[src/rtl/mem_arbiter.sv]
// Two-requester arbiter sharing one memory port between I-cache and D-cache.
// Alternates grants on ties; one RELEASE cycle follows every completed transfer.
module mem_arbiter #(
    parameter int LINE_W = 256,
    parameter int ADDR_W = 32
) (
    input  logic              clk,
    input  logic              rst,
    input  logic              icache_read,
    input  logic [ADDR_W-1:0] icache_address,
    output logic [LINE_W-1:0] icache_rdata,
    output logic              icache_resp,
    input  logic              dcache_read,
    input  logic              dcache_write,
    input  logic [ADDR_W-1:0] dcache_address,
    input  logic [LINE_W-1:0] dcache_wdata,
    output logic [LINE_W-1:0] dcache_rdata,
    output logic              dcache_resp,
    output logic              pmem_read,
    output logic              pmem_write,
    output logic [ADDR_W-1:0] pmem_address,
    output logic [LINE_W-1:0] pmem_wdata,
    input  logic [LINE_W-1:0] pmem_rdata,
    input  logic              pmem_resp
);

    typedef enum logic [1:0] {
        IDLE,
        I_BUSY,
        D_BUSY,
        RELEASE
    } state_e;

    state_e            state_q, state_d;
    logic              last_d_q, last_d_d;
    logic              wr_q, wr_d;
    logic [ADDR_W-1:0] addr_q, addr_d;
    logic [LINE_W-1:0] wdata_q, wdata_d;
    logic              i_req, d_req;
    logic              grant_i, grant_d;
    logic              busy;

    always_ff @(posedge clk or negedge rst) begin
        if (!rst) begin
            state_q  <= IDLE;
            last_d_q <= 1'b0;
            wr_q     <= 1'b0;
            addr_q   <= '0;
            wdata_q  <= '0;
        end else begin
            state_q  <= state_d;
            last_d_q <= last_d_d;
            wr_q     <= wr_d;
            addr_q   <= addr_d;
            wdata_q  <= wdata_d;
        end
    end

    // On a tie the requester not served last wins.
    always_comb begin
        i_req   = icache_read;
        d_req   = dcache_read | dcache_write;
        grant_d = d_req & (~i_req | ~last_d_q);
        grant_i = i_req & ~grant_d;
    end

    always_comb begin
        state_d  = state_q;
        last_d_d = last_d_q;
        wr_d     = wr_q;
        addr_d   = addr_q;
        wdata_d  = wdata_q;
        unique case (state_q)
            IDLE: begin
                if (grant_d) begin
                    state_d = D_BUSY;
                    addr_d  = dcache_address;
                    wdata_d = dcache_wdata;
                    wr_d    = dcache_write;
                end else if (grant_i) begin
                    state_d = I_BUSY;
                    addr_d  = icache_address;
                    wdata_d = '0;
                    wr_d    = 1'b0;
                end
            end
            I_BUSY: begin
                if (pmem_resp) begin
                    state_d  = RELEASE;
                    last_d_d = 1'b0;
                end
            end
            D_BUSY: begin
                if (pmem_resp) begin
                    state_d  = RELEASE;
                    last_d_d = 1'b1;
                end
            end
            RELEASE: state_d = IDLE;
            default: state_d = IDLE;
        endcase
    end

    always_comb begin
        busy         = (state_q == I_BUSY) | (state_q == D_BUSY);
        pmem_read    = busy & ~wr_q;
        pmem_write   = busy & wr_q;
        pmem_address = addr_q;
        pmem_wdata   = wdata_q;
        icache_resp  = (state_q == I_BUSY) & pmem_resp;
        dcache_resp  = (state_q == D_BUSY) & pmem_resp;
        icache_rdata = icache_resp ? pmem_rdata : '0;
        dcache_rdata = dcache_resp ? pmem_rdata : '0;
    end

endmodule
[config.mk]
export PLATFORM = ihp-sg13g2
export DESIGN_NAME = mem_arbiter
export DESIGN_NICKNAME = d
export VERILOG_FILES = /design/src/rtl/mem_arbiter.sv
export SDC_FILE = /design/constraint.sdc
export NUM_CORES = 1
export LEC_CHECK = 0
export ABC_AREA = 1
export BUFFER_PORTS_ARGS = -buffer_cell sg13g2_buf_2
export CORE_AREA = 20 20 460 463
export CTS_BUF_LIST = sg13g2_buf_2 sg13g2_buf_4 sg13g2_buf_8
export DETAILED_ROUTE_END_ITERATION = 10
export DIE_AREA = 0 0 480 483
export SYNTH_ARGS = -nofsm -noshare
export SYNTH_HDL_FRONTEND = slang
export SYNTH_SLANG_ARGS = --single-unit
[constraint.sdc]
create_clock -name clk -period 1 [get_ports clk]
set_input_delay 0.2 -clock clk [delete_from_list [all_inputs] [get_ports clk]]
set_output_delay 0.2 -clock clk [all_outputs]
set_load 0.02 [all_outputs]
After elaboration in Yosys (flattened, before gate mapping)
Index checks and enable logic that the tools add are counted.
- register bits: 292
- input port bits: 582
- output and inout port bits: 804
- logic and storage cells: 47
- equality and inequality tests: 7
- mux-type cells: 15
- bitwise operators: 13
- reductions and logical operators: 7
- operator list (cell ; count):
    $mux 256 ; 4
    $mux 32 ; 2
    $and 1x1->1 ; 6
    $mux 2 ; 3
    $pmux 2 s3 ; 1
    $eq 2x2->1 const B ; 2
    $mux 1 ; 4
    $ne 2x2->1 const B ; 2
    $not 1->1 ; 4
    $reduce_and 2->1 ; 2
    $reduce_bool 2->1 ; 2
    $ne 3x3->1 const B ; 1
    $or 1x1->1 ; 3
    $reduce_and 3->1 ; 1
    $eq 2x1->1 const B ; 1
    $logic_not 2->1 ; 1
    $ne 2x1->1 const B ; 1
    $pmux 1 s2 ; 1
    $reduce_or 2->1 ; 1

Depth between registers and ports, before layout
Gate-level depths: netlist of run 1.
- depth in word-level cells: 8
- mapped depth: 9
- mapped depth without buffers: 8

Worst setup path after synthesis of run 1
OpenSTA, ideal clock, no wires.
- kind: reg2out
- start point: reg state_q[0]
- end point: out icache_rdata[75]
- arrival: 0.934 ns
- required time: 0.800 ns
- slack: -0.134 ns
- stages on the path, launching flop included: 9
- path buffers: 2
- cells stage by stage: dfrbpq_1 -> inv_4 -> nor2_2 -> inv_2 -> nor2_2 -> inv_8 -> buf_16 -> buf_16 -> nor2_1
- cells in the longest elaborated chain, start to end: 3
- RTL lines (element ; RTL line ; RTL):
    start: declaration ; 34 ; state_e state_q, state_d;
    start signal: assignment ; 51 ; state_q <= state_d;
    $eq 2x1->1 ; 110 ; icache_resp = (state_q == I_BUSY) & pmem_resp;
    $and 1x1->1 ; 110 ;
    via icache_resp ; 12 ; output logic icache_resp,
    $mux 256 ; 112 ; icache_rdata = icache_resp ? pmem_rdata : '0;
    end: declaration ; 11 ; output logic [LINE_W-1:0] icache_rdata,
The timed path passes the listed nets, and every way through them passes these cells.

Worst setup path after layout of run 1
- start point: reg state_q[0]
- end point: out dcache_rdata[197]
- cells in the longest elaborated chain, start to end: 3
- RTL lines (element ; RTL line ; RTL):
    $eq 2x2->1 ; 111 ; dcache_resp = (state_q == D_BUSY) & pmem_resp;
    $and 1x1->1 ; 111 ;
    $mux 256 ; 113 ; dcache_rdata = dcache_resp ? pmem_rdata : '0;
    end: declaration ; 17 ; output logic [LINE_W-1:0] dcache_rdata,
No other way between the ends.

==> impl_table.tex, run 1 <==
\begin{tabular}{lr}
\hline
Metric & Value \\
\hline
\multicolumn{2}{l}{\textbf{Critical path}} \\
\quad Critical path class & reg2out \\
\quad Crit path DAT & about 1.4 ns \\
\quad Number of cells on the worst reg-to-reg path & 12 \\
\quad Startpoint type of the worst setup path & flip-flop \\
\quad Max FO, Critical Path & 7 \\
\quad CP required & roughly 0.8 ns \\
\quad Type of destination of the critical path & primary output \\
\multicolumn{2}{l}{\textbf{Min path}} \\
\quad Number of cells on the worst hold path & 3 \\
\quad Type of the worst min-delay path & in2reg \\
\multicolumn{2}{l}{\textbf{Pwr}} \\
\quad Peak supply drop & roughly 26000 uV \\
\quad Static power due to leakage & approximately 9000 nW \\
\quad Power after layout & roughly 0.063 W \\
\quad Pwr per Cell Area & around 1200 mW/mm\^{}2 \\
\multicolumn{2}{l}{\textbf{STA}} \\
\quad Number of max-fanout violations in the final report & 1 \\
\quad Final max-slew violation count & 0 \\
\quad Worst path setup slack after routing & -0.598 ns \\
\quad Transition time at the pin with the least slew margin & 0.259 ns \\
\quad Total count of hold-check failures in the final report & 0 \\
\quad Accumulated negative setup slack & -331.31 ns \\
\quad Clock skew & roughly 0.027 ns \\
\quad Worst slew margin relative to its limit & 89.7\% \\
\quad Total setup violations reported at the end of the flow & 806 \\
\quad Maximum achievable frequency & between 0.6 and 0.7 GHz \\
\quad Shortest period the worst path allows & 1.60 ns \\
\quad Crit share post-route & 160\% \\
\quad Setup repair after global routing missed its margin & yes \\
\multicolumn{2}{l}{\textbf{Detailed routing}} \\
\quad Drt total wl & 197000 um \\
\quad DR WL Metal3 & 80900 um \\
\quad Metal4 WL & 13200 um \\
\quad Remaining routing DRC violations & 0 \\
\quad Drt wl/cell & approximately 50 um \\
\quad Drt pass-1 iters & 5 \\
\quad Violation count after the first detailed-routing iteration & 1923 \\
\quad Number of routed nets with antenna violations & 0 \\
\quad Post-DR vias/cell & around 5.6 \\
\quad Total via count after detailed routing & approximately 22000 \\
\quad Metal2 wire length & 103000 um \\
\multicolumn{2}{l}{\textbf{CTS}} \\
\quad CTS Buffer Depth & 3 \\
\quad TritonCTS Buffers & 47 \\
\quad Root cell of the clock tree & buf\_8 \\
\quad Latest clock arrival within the worst-skew pair & about 0.33 ns \\
\quad Number of sinks driven by the clock tree & approximately 300 \\
\quad H-Tree Level Count & 3 \\
\quad Clock-pin slew of the registers on the worst-case setup and hold paths & 0.04 ns \\
\quad Clock tree from TritonCTS & built \\
\multicolumn{2}{l}{\textbf{Synth}} \\
\quad Register area share after synthesis & a little under half \\
\quad Commonest cells in the netlist & inv\_1, nor2\_1, dfrbpq\_1, nand3\_1, o21ai\_1 \\
\quad Biggest area consumer among synthesized cells & dfrbpq\_1 \\
\quad Post-synthesis instance area & 0.0316 mm\^{}2 \\
\quad Leading cell types by total area after synthesis & dfrbpq\_1, nor2\_1, inv\_1, nand3\_1, o21ai\_1 \\
\quad Post-synthesis area per instance & 14.5 um\^{}2 \\
\quad Most used DFF post-synth & dfrbpq\_1 \\
\quad Net count of the mapped netlist & about 2800 \\
\quad Register bit total from synthesis & between 200 and 300 \\
\quad Cells after synthesis & 2186 \\
\quad Distinct cells, synth & 20 \\
\quad Leading cell type by number of instances after synthesis & inv\_1 \\
\quad YS warnings & 1 \\
\quad Fraction of post-synthesis cell area in the top cell type by area & between 40 and 50\% \\
\multicolumn{2}{l}{\textbf{Floorplanning}} \\
\quad Starting density of the core & approximately 16\% \\
\quad I/O pin total & between 1000 and 1500 \\
\quad Std-Cell Core Area & between 0.15 and 0.2 mm\^{}2 \\
\quad Y dimension of the die & $\sim$480 um \\
\quad Width of the die & between 400 and 500 um \\
\quad Standard-cell rows & approximately 120 \\
\quad Die Area & 0.232 mm\^{}2 \\
\quad Number of tap instances & 0 \\
\multicolumn{2}{l}{\textbf{Placed design}} \\
\quad Placement Setup Slack & -0.827 ns \\
\quad Last weighted congestion value of the routability-driven placer & 0.700 \\
\quad IO Port Bufs & roughly 1400 \\
\quad DP Area & between 0.04 and 0.05 mm\^{}2 \\
\quad DP HPWL & $\sim$180000 um \\
\quad Placed insts & approximately 3800 \\
\multicolumn{2}{l}{\textbf{Cells and area}} \\
\quad Share of final-layout standard cells stronger than drive strength 1 & 54.7\% \\
\quad Summed area of non-filler cells in the final layout & roughly 0.054 mm\^{}2 \\
\quad Fill cell total of the finished layout & between 10000 and 15000 \\
\quad Final layout net count & 4529 \\
\quad Area Growth Syn to Fin & 72.0\% \\
\quad Non-filler cells, final & 3957 \\
\quad Total area of multi-input combinational cells & roughly 0.011 mm\^{}2 \\
\quad Area taken by flip-flops and latches & 0.0143 mm\^{}2 \\
\multicolumn{2}{l}{\textbf{GRT}} \\
\quad Largest net degree at the start of global routing & 9 \\
\quad Wire length of the first global-routing pass & around 250000 um \\
\quad Antenna violations before repair & 31 \\
\quad Leftover overflow at the end of global routing & 0 \\
\quad Via count of the first global-routing pass & 21500 \\
\quad Total Routing Usage GR & about a tenth \\
\multicolumn{2}{l}{\textbf{Run status}} \\
\quad Outcome & complete, but fails checks \\
\quad Violations in the final reports & fanout limit, setup timing \\
\multicolumn{2}{l}{\textbf{Run}} \\
\quad Maxcap violations & 0 \\
\hline
\end{tabular}
[worst max-delay path: stages (launching register included)]
cell      delay [ns]
dfrbpq_2        0.20
buf_1           0.07
nor2_2          0.07
nand2_2         0.08
buf_8           0.11
buf_8           0.08
buf_16          0.07
buf_16          0.07
buf_16          0.07
buf_2           0.08
nor2_2          0.05
buf_2           0.11
[path summary, 6_finish.rpt]
kind / start / to / slack, ns
setup reg to reg: state_q[0] / pmem_wdata[156] / -0.39
max in group asynchronous: rst / pmem_wdata[94] / 0.19
min in group asynchronous: rst / pmem_wdata[2] / 0.32
hold reg to reg: pmem_wdata[180] / pmem_wdata[180] / 0.30
setup / recovery: state_q[0] / dcache_rdata[197] / -0.60
hold / removal: dcache_wdata[231] / pmem_wdata[231] / 0.05
[where the power goes]
part	switching [W]	internal, W
registers	0.00167	0.0223
clock network	0.00329	0.00371
logic	0.0175	0.0148
total	0.0225	0.0409
[kinds of logic (layout without fill, tap and decap cells)]
| group | count (synthesis) | count (layout) | synth area share (%) |
|---|---|---|---|
| simple gates | 922 | 922 | 24.4 |
| buf+inv | 681 | 2447 | 22.1 |
| compound gates | 291 | 291 | 8.37 |
| flops | 292 | 292 | 45.2 |
| other cells | 0 | 5 | 0 |
[registers in the layout, indices dropped and copies added (netlist names)]
| signal | flops |
|---|---|
| pmem_address | 32 |
| state_q | 2 |
| pmem_wdata | 256 |
| wr_q | 1 |
| last_d_q | 1 |
[layer usage]
| metal | up-vias | track usage, % | share of wire (%) |
|---|---|---|---|
| Metal4 | 54 | 1.44 | 6.7 |
| Metal2 | 10700 | 25.8 | 52 |
| Metal5 | - | 0.0992 | 0.38 |
| Metal3 | 975 | 15.4 | 41 |
| Metal1 | 10400 | - | - |
[repair_timing]
item                                    4_1_cts  5_1_grt
pin swaps                                    11       27
setup buffers                                19       26
endpoints found under the setup margin      806      814
hold buffers                                 25       10
hold endpoints to repair                     25       10
resized for setup                           343      307
[area by class of cell]
| type | count | share of cell area [%] |
|---|---|---|
| repair buffers | 1869 | 45.1 |
| flip-flops and latches | 292 | 26.3 |
| multi-input cells | 1213 | 21.0 |
| inverters | 524 | 5.31 |
| clock buffers | 50 | 2.17 |
| clock inverters | 4 | 0.0633 |
| diodes | 5 | 0.0500 |
[cells in the final DEF, fill, tap and decap left out]
| cell type | synthesis | final |
|---|---|---|
| inv_8 | 1 | 2 |
| nor2_2 | 133 | 432 |
| buf_1 | 0 | 170 |
| nand3_1 | 257 | 257 |
| dfrbpq_1 | 292 | 290 |
| inv_2 | 1 | 2 |
| nor2b_1 | 32 | 32 |
| inv_1 | 518 | 520 |
| o21ai_1 | 257 | 257 |
| nand2_2 | 2 | 3 |
| a21oi_2 | 1 | 1 |
| inv_4 | 4 | 4 |
| buf_4 | 37 | 25 |
| a21o_1 | 1 | 1 |
| buf_2 | 10 | 1253 |
| dlygate4sd3_1 | 0 | 35 |
| nor2_1 | 452 | 153 |
| antennanp | 0 | 5 |
| buf_8 | 70 | 349 |
| dfrbpq_2 | 0 | 2 |
| buf_16 | 40 | 87 |
| nor3_1 | 1 | 1 |
| a21oi_1 | 32 | 32 |
| nand2_1 | 45 | 44 |
[metrics by stage]
step           hold WS [ns]  util, %
2_1_floorplan         0.291        -
3_3_place_gp          0.286     23.9
3_5_place_dp          0.288     24.0
4_1_cts            0.000939     26.4
5_1_grt            -0.00516     28.2
6_report             0.0463     28.2
Power figures use the tool's default switching activity.
==> run 2, diff against run 1 <==
--- a/config.mk
+++ b/config.mk
@@ -7,10 +7,10 @@
 export LEC_CHECK = 0
 export ABC_AREA = 1
 export BUFFER_PORTS_ARGS = -buffer_cell sg13g2_buf_2
-export CORE_AREA = 20 20 460 463
+export CORE_AREA = 20 20 452 455
 export CTS_BUF_LIST = sg13g2_buf_2 sg13g2_buf_4 sg13g2_buf_8
 export DETAILED_ROUTE_END_ITERATION = 10
-export DIE_AREA = 0 0 480 483
+export DIE_AREA = 0 0 472 475
 export SYNTH_ARGS = -nofsm -noshare
 export SYNTH_HDL_FRONTEND = slang
 export SYNTH_SLANG_ARGS = --single-unit
==> constraint.sdc (replaced) <==
create_clock -name clk -period 1.3 [get_ports clk]
set_input_delay 0.26 -clock clk [delete_from_list [all_inputs] [get_ports clk]]
set_output_delay 0.26 -clock clk [all_outputs]
set_load 0.02 [all_outputs]
==> impl_table.tex, run 2 (synthesis gave the netlist of run 1 again) <==
\begin{tabular}{lr}
\hline
Metric & Value \\
\hline
\multicolumn{2}{l}{\textbf{GRT}} \\
\quad Leftover overflow at the end of global routing & 0 (unchanged) \\
\quad Total Routing Usage GR & 10.5\% (+0.089 points) \\
\quad Largest net degree at the start of global routing & 9 (unchanged) \\
\quad Antenna violations before repair & 23 (-26\%) \\
\quad Via count of the first global-routing pass & 21500 (+0.16\%) \\
\quad Wire length of the first global-routing pass & 239000 um (-2.6\%) \\
\multicolumn{2}{l}{\textbf{Critical path}} \\
\quad Sum of buffers and inverters on the critical path & 9 (+1) \\
\quad Critical path class & reg2out \\
\quad Max FO, Critical Path & 8 (+1) \\
\quad Library cell contributing the largest single delay on the critical path & dfrbpq\_2 \\
\quad Cell type group with the largest total delay on the critical path & buffers and inverters \\
\quad Highest cell delay on the worst timing path & 0.20 ns (about the same) \\
\quad CP required & 1.04 ns (+0.24 ns) \\
\quad Startpoint type of the worst setup path & flip-flop \\
\quad Crit path cell chain & inv\_4, nor2\_2, inv\_4, nor2\_2, inv\_8, buf\_8, buf\_16, buf\_16, buf\_16, buf\_8, nor2\_2, buf\_8 \\
\quad Crit path DAT & 1.51 ns (+0.11 ns) \\
\quad Number of cells on the worst reg-to-reg path & 13 (+1) \\
\quad Path length in cells of the critical path & 12 (+1) \\
\quad Type of destination of the critical path & primary output \\
\multicolumn{2}{l}{\textbf{Detailed routing}} \\
\quad Drt wl/cell & 50.3 um (+0.88\%) \\
\quad Violation count after the first detailed-routing iteration & 1821 (-5.3\%) \\
\quad Total via count after detailed routing & 22100 (+0.13\%) \\
\quad Drt total wl & 196000 um (-0.78\%) \\
\quad Remaining routing DRC violations & 0 (unchanged) \\
\quad Drt pass-1 iters & 6 (+1) \\
\quad Post-DR vias/cell & 5.69 (+1.8\%) \\
\quad Number of routed nets with antenna violations & 0 (unchanged) \\
\multicolumn{2}{l}{\textbf{Floorplanning}} \\
\quad Die Area & 0.224 mm\^{}2 (-3.3\%) \\
\quad Width of the die & 472 um (-1.7\%) \\
\quad Standard-cell rows & 114 (-1.7\%) \\
\quad Y dimension of the die & 475 um (-1.7\%) \\
\quad Number of tap instances & 0 (unchanged) \\
\quad I/O pin total & 1386 (unchanged) \\
\quad Std-Cell Core Area & 0.186 mm\^{}2 (-3.5\%) \\
\quad Starting density of the core & 17.0\% (+0.60 points) \\
\multicolumn{2}{l}{\textbf{Run status}} \\
\quad Violations in the final reports & setup timing \\
\quad Outcome & complete, but fails checks \\
\multicolumn{2}{l}{\textbf{Cells and area}} \\
\quad Most frequent cells in the layout & buf\_2, inv\_1, nor2\_2 \\
\quad Most common cell after layout, fill and taps aside & buf\_2 \\
\quad Total area of multi-input combinational cells & 0.0114 mm\^{}2 (-0.41\%) \\
\quad Area taken by flip-flops and latches & 0.0143 mm\^{}2 (unchanged) \\
\quad Summed area of non-filler cells in the final layout & 0.0541 mm\^{}2 (-0.55\%) \\
\quad Share of final-layout standard cells stronger than drive strength 1 & 55.0\% (+0.31 points) \\
\quad Area Growth Syn to Fin & 71.0\% \\
\quad Fill cell total of the finished layout & 12400 (-5.6\%) \\
\quad Final layout net count & 4466 (-1.4\%) \\
\quad Flip-flop count of the largest register after layout & 256 (unchanged) \\
\multicolumn{2}{l}{\textbf{STA}} \\
\quad Shortest period the worst path allows & 1.77 ns \\
\quad Number of max-fanout violations in the final report & 0 (-1) \\
\quad Setup repair after global routing missed its margin & yes \\
\quad Transition time at the pin with the least slew margin & 0.264 ns (+0.00480 ns) \\
\quad Final max-slew violation count & 0 (unchanged) \\
\quad Clock skew & 0.0221 ns (-0.00514 ns) \\
\quad Accumulated negative setup slack & -161.35 ns (+169.97 ns) \\
\quad Total setup violations reported at the end of the flow & 573 (-29\%) \\
\quad Worst path setup slack after routing & -0.470 ns (+0.128 ns) \\
\quad Maximum achievable frequency & 0.565 GHz \\
\quad Worst slew margin relative to its limit & 89.5\% (-0.19 points) \\
\quad Crit share post-route & 136\% \\
\quad Total count of hold-check failures in the final report & 0 (unchanged) \\
\multicolumn{2}{l}{\textbf{CTS}} \\
\quad Clock tree from TritonCTS & built \\
\quad Number of sinks driven by the clock tree & 292 (unchanged) \\
\quad TritonCTS Buffers & 47 (unchanged) \\
\quad CTS Buffer Depth & 3 (unchanged) \\
\quad Clock-pin slew of the registers on the worst-case setup and hold paths & 0.04 ns (about the same) \\
\quad Hold-fix buffers, CTS & 0 (-100\%) \\
\quad H-Tree Level Count & 3 (unchanged) \\
\quad Latest clock arrival within the worst-skew pair & 0.33 ns (about the same) \\
\quad Root cell of the clock tree & buf\_8 \\
\multicolumn{2}{l}{\textbf{Placed design}} \\
\quad Last weighted congestion value of the routability-driven placer & 0.736 (+5.2\%) \\
\quad IO Port Bufs & 1385 (unchanged) \\
\quad DP Area & 0.0446 mm\^{}2 (-3.4\%) \\
\quad DP HPWL & 172000 um (-2.8\%) \\
\multicolumn{2}{l}{\textbf{Run}} \\
\quad Maxcap violations & 0 (unchanged) \\
\multicolumn{2}{l}{\textbf{Pwr}} \\
\quad Pwr per Cell Area & 908 mW/mm\^{}2 (-22\%) \\
\quad Peak supply drop & 21900 uV (-17\%) \\
\quad Static power due to leakage & 8790 nW (-3.9\%) \\
\multicolumn{2}{l}{\textbf{Min path}} \\
\quad Type of the worst min-delay path & in2reg \\
\quad Number of cells on the worst hold path & 3 (unchanged) \\
\hline
\end{tabular}
-- run 2: changes by cell type in the layout (fill, tap and decap cells not counted), sizes merged --
cell and change:
antennanp -3, dlygate4sd3 -35, inv +1, buf -28
-- run 2: layout make-up --
type	count	share of cell area (%)
flip-flops and latches	292	26.4
multi-input cells	1213	21.1
clock inverters	5	0.0637
clock buffers	50	2.18
repair buffers	1806	44.9
diodes	2	0.0201
inverters	524	5.35
-- run 2: timing repair --
| item | 4_1_cts | 5_1_grt |
|---|---|---|
| pin swaps | 21 | 34 |
| setup endpoints to repair | 527 | 743 |
| setup buffers | 15 | 26 |
| gates resized for setup | 525 | 369 |
-- run 2: where the power goes --
part,internal [W],switching (W),total [W]
logic,0.0116,0.0137,0.0253
registers,0.0172,0.00128,0.0185
clock network,0.00285,0.00250,0.00536
total,0.0317,0.0174,0.0491
-- run 2: metal layers --
layer,GRT usage (%),routed length (um),up-vias
Metal5,0,851,-
Metal3,15.8,80700,1143
Metal1,-,-,10200
Metal2,25.2,98300,10700
Metal4,2.20,15900,106
-- run 2: worst reg2reg max path, delay by kind of cell (launching register included) --
family / cells / stage delay [ns]
buffers and inverters: 9 / 0.82
flip-flops: 1 / 0.19
AND/OR/NAND/NOR: 2 / 0.19
AO/OA/AOI/OAI: 2 / 0.14
-- run 2: path summary, 6_finish.rpt --
path                              startpoint                 to  slack, ns
max                               state_q[0]  icache_rdata[118]      -0.47
min                        dcache_wdata[253]    pmem_wdata[253]       0.09
max reg2reg                       state_q[0]    pmem_wdata[154]      -0.18
min reg2reg                   pmem_wdata[56]     pmem_wdata[56]       0.30
max in group asynchronous                rst    pmem_wdata[127]       0.33
min in group asynchronous                rst    pmem_address[5]       0.44
-- run 2: metrics by stage --
stage | utilization [%] | worst slack, ns | power (W) | hold slack, ns | cells
finish | 29.1 | -0.470 | 0.0491 | 0.0949 | 3892
global route | 29.1 | -0.592 | 0.0513 | 0.0550 | 3892
detailed placement | 24.0 | -0.393 | 0.0386 | 0.288 | 3809
global placement | 24.0 | -0.412 | 0.0383 | 0.286 | 3803
CTS | 27.1 | -0.515 | 0.0469 | 0.0611 | 3876
floorplan | - | 0.106 | 0.0302 | 0.291 | 2186
==> run 3, diff against run 2 <==
--- a/config.mk
+++ b/config.mk
@@ -6,11 +6,11 @@
 export NUM_CORES = 1
 export LEC_CHECK = 0
 export ABC_AREA = 1
-export BUFFER_PORTS_ARGS = -buffer_cell sg13g2_buf_2
 export CORE_AREA = 20 20 452 455
 export CTS_BUF_LIST = sg13g2_buf_2 sg13g2_buf_4 sg13g2_buf_8
 export DETAILED_ROUTE_END_ITERATION = 10
 export DIE_AREA = 0 0 472 475
+export DONT_BUFFER_PORTS = 1
 export SYNTH_ARGS = -nofsm -noshare
 export SYNTH_HDL_FRONTEND = slang
 export SYNTH_SLANG_ARGS = --single-unit
==> impl_table.tex, run 3 (synthesis gave the netlist of run 1 again) <==
\begin{tabular}{lr}
\hline
Metric & Value \\
\hline
\multicolumn{2}{l}{\textbf{Run status}} \\
\quad Outcome & complete, but fails checks \\
\quad Violations in the final reports & fanout limit, setup timing \\
\multicolumn{2}{l}{\textbf{STA}} \\
\quad Transition time at the pin with the least slew margin & 0.379 ns (+0.115 ns) \\
\quad Worst path setup slack after routing & -0.343 ns (+0.126 ns) \\
\quad Total count of hold-check failures in the final report & 0 (unchanged) \\
\quad Shortest period the worst path allows & 1.64 ns (-0.126 ns) \\
\quad Worst hold margin & 0.0464 ns (-0.0485 ns) \\
\quad Final max-slew violation count & 0 (unchanged) \\
\quad Maximum achievable frequency & 0.608 GHz (+7.7\%) \\
\quad Crit share post-route & 126\% (-9.7 points) \\
\quad Clock skew & 0.0245 ns (+0.00233 ns) \\
\quad Worst slew margin relative to its limit & 84.9\% (-4.6 points) \\
\quad Total setup violations reported at the end of the flow & 603 (+5.2\%) \\
\quad Accumulated negative setup slack & -133.37 ns (+27.97 ns) \\
\quad Number of max-fanout violations in the final report & 2 (+2) \\
\quad Setup repair after global routing missed its margin & yes \\
\multicolumn{2}{l}{\textbf{Cells and area}} \\
\quad Area Growth Syn to Fin & 41.1\% \\
\quad Share of final-layout standard cells stronger than drive strength 1 & 33.1\% (-22 points) \\
\quad Final layout net count & 3562 (-20\%) \\
\quad Most frequent cells in the layout & inv\_1, buf\_8, nor2\_2 \\
\quad Area taken by flip-flops and latches & 0.0143 mm\^{}2 (unchanged) \\
\quad Fill cell total of the finished layout & 12600 (+2.2\%) \\
\quad Total area of multi-input combinational cells & 0.0110 mm\^{}2 (-3.4\%) \\
\quad Most common cell after layout, fill and taps aside & inv\_1 \\
\quad Final core occ & 24.0\% (-5.1 points) \\
\quad Flip-flop count of the largest register after layout & 256 (unchanged) \\
\multicolumn{2}{l}{\textbf{Min path}} \\
\quad Hold wc startpoint & dcache\_wdata[82] \\
\quad Destination of the worst hold path & pmem\_wdata[82] \\
\quad Number of cells on the worst hold path & 2 (-1) \\
\quad Type of the worst min-delay path & in2reg \\
\multicolumn{2}{l}{\textbf{Pwr}} \\
\quad Static power due to leakage & 9270 nW (+5.5\%) \\
\quad Peak supply drop & 14200 uV (-35\%) \\
\quad Pwr per Cell Area & 1000 mW/mm\^{}2 (+10\%) \\
\multicolumn{2}{l}{\textbf{CTS}} \\
\quad Number of sinks driven by the clock tree & 292 (unchanged) \\
\quad Clock-pin slew of the registers on the worst-case setup and hold paths & 0.03 ns (about the same) \\
\quad CTS Buffer Depth & 3 (unchanged) \\
\quad TritonCTS Buffers & 47 (unchanged) \\
\quad Root cell of the clock tree & buf\_8 \\
\quad Latest clock arrival within the worst-skew pair & 0.33 ns (about the same) \\
\quad H-Tree Level Count & 3 (unchanged) \\
\quad Clock tree from TritonCTS & built \\
\multicolumn{2}{l}{\textbf{Critical path}} \\
\quad Worst flop-to-flop path startpoint & state\_q[1] \\
\quad Endpoint of the most critical register-to-register path & pmem\_wdata[47] \\
\quad Type of destination of the critical path & primary output \\
\quad Max FO, Critical Path & 8 (unchanged) \\
\quad Startpoint type of the worst setup path & flip-flop \\
\quad CP required & 1.04 ns (about the same) \\
\quad Number of cells on the worst reg-to-reg path & 12 (-1) \\
\quad Crit path DAT & 1.38 ns (-0.13 ns) \\
\quad Setup slack of the most critical reg-to-reg path & -0.18 ns (about the same) \\
\quad Critical path class & reg2out \\
\multicolumn{2}{l}{\textbf{Floorplanning}} \\
\quad Die Area & 0.224 mm\^{}2 (unchanged) \\
\quad Y dimension of the die & 475 um (unchanged) \\
\quad Std-Cell Core Area & 0.186 mm\^{}2 (unchanged) \\
\quad Number of tap instances & 0 (unchanged) \\
\quad I/O pin total & 1386 (unchanged) \\
\quad Starting density of the core & 17.0\% (unchanged) \\
\quad Width of the die & 472 um (unchanged) \\
\quad Standard-cell rows & 114 (unchanged) \\
\multicolumn{2}{l}{\textbf{Placed design}} \\
\quad DP HPWL & 161000 um (-6.1\%) \\
\quad Last weighted congestion value of the routability-driven placer & 0.758 (+2.9\%) \\
\quad IO Port Bufs & 0 (-100\%) \\
\multicolumn{2}{l}{\textbf{Detailed routing}} \\
\quad Remaining routing DRC violations & 0 (unchanged) \\
\quad Drt total wl & 184000 um (-6.2\%) \\
\quad Post-DR vias/cell & 6.34 (+11\%) \\
\quad Total via count after detailed routing & 18900 (-14\%) \\
\quad Drt wl/cell & 61.5 um (+22\%) \\
\quad Violation count after the first detailed-routing iteration & 1523 (-16\%) \\
\quad Drt pass-1 iters & 7 (+1) \\
\quad Number of routed nets with antenna violations & 0 (unchanged) \\
\multicolumn{2}{l}{\textbf{GRT}} \\
\quad Antenna violations before repair & 26 (+13\%) \\
\quad Wire length of the first global-routing pass & 219000 um (-8.4\%) \\
\quad Via count of the first global-routing pass & 17300 (-20\%) \\
\quad Leftover overflow at the end of global routing & 0 (unchanged) \\
\quad Largest net degree at the start of global routing & 293 (+284) \\
\quad Total Routing Usage GR & 9.82\% (-0.69 points) \\
\multicolumn{2}{l}{\textbf{Run}} \\
\quad Maxcap violations & 0 (unchanged) \\
\hline
\end{tabular}
## run 3: routing by layer
layer / wire, um / track usage [%] / vias up
Metal5: 723 / 0 / -
Metal1: - / - / 8407
Metal2: 91900 / 23.4 / 9306
Metal3: 76700 / 14.9 / 1109
Metal4: 14200 / 2.09 / 115
## run 3: stage by stage
step                power, W  worst slack, ns  area, um^2  std cells
global route          0.0466           -0.545       44600       2987
detailed placement    0.0362           -0.467       37400       2787
global placement      0.0359           -0.242       37400       2782
CTS                   0.0432           -0.416       40900       2870
finish                0.0447           -0.343       44600       2987
floorplan             0.0302            0.106       31600       2186
## run 3: report_power, final
group / internal (W) / switching [W]
Clock: 0.00285 / 0.00255
Combinational: 0.00814 / 0.00895
Sequential: 0.0172 / 0.00493
Total: 0.0282 / 0.0164
## run 3: worst max-delay path by stage
stage,startpoint,end,slack [ns],cells past startpoint
after floorplan,state_q[0],icache_rdata[75],0.11,8
after global placement,rst,pmem_address[9],-0.24,0
after detailed placement,rst,pmem_address[8],-0.47,0
after CTS,state_q[0],icache_rdata[105],-0.42,10
after global routing,state_q[0],icache_rdata[105],-0.54,10
final,state_q[1],dcache_rdata[202],-0.34,10
## run 3: final cells by class
cell class / instances / share of cell area (%)
clock buffers: 50 / 2.64
repair buffers: 902 / 34.1
inverters: 524 / 6.47
multi-input cells: 1213 / 24.7
flip-flops and latches: 292 / 32.0
diodes: 1 / 0.0122
clock inverters: 5 / 0.0772
## run 3: what timing repair did
item,in CTS,in global routing
gates cloned,0,1
gates resized for setup,251,213
hold buffers,14,109
setup endpoints to repair,685,931
setup buffers,15,13
endpoints found under the hold margin,14,109
pin swaps,17,23
## run 3: critical path, cell delays in order, from the launching register on
cell,delay (ns)
dfrbpq_2,0.20
inv_4,0.03
nor2_2,0.07
nand2_2,0.10
buf_16,0.11
buf_8,0.08
buf_16,0.08
buf_4,0.09
buf_2,0.09
nor2_2,0.09
buf_8,0.10
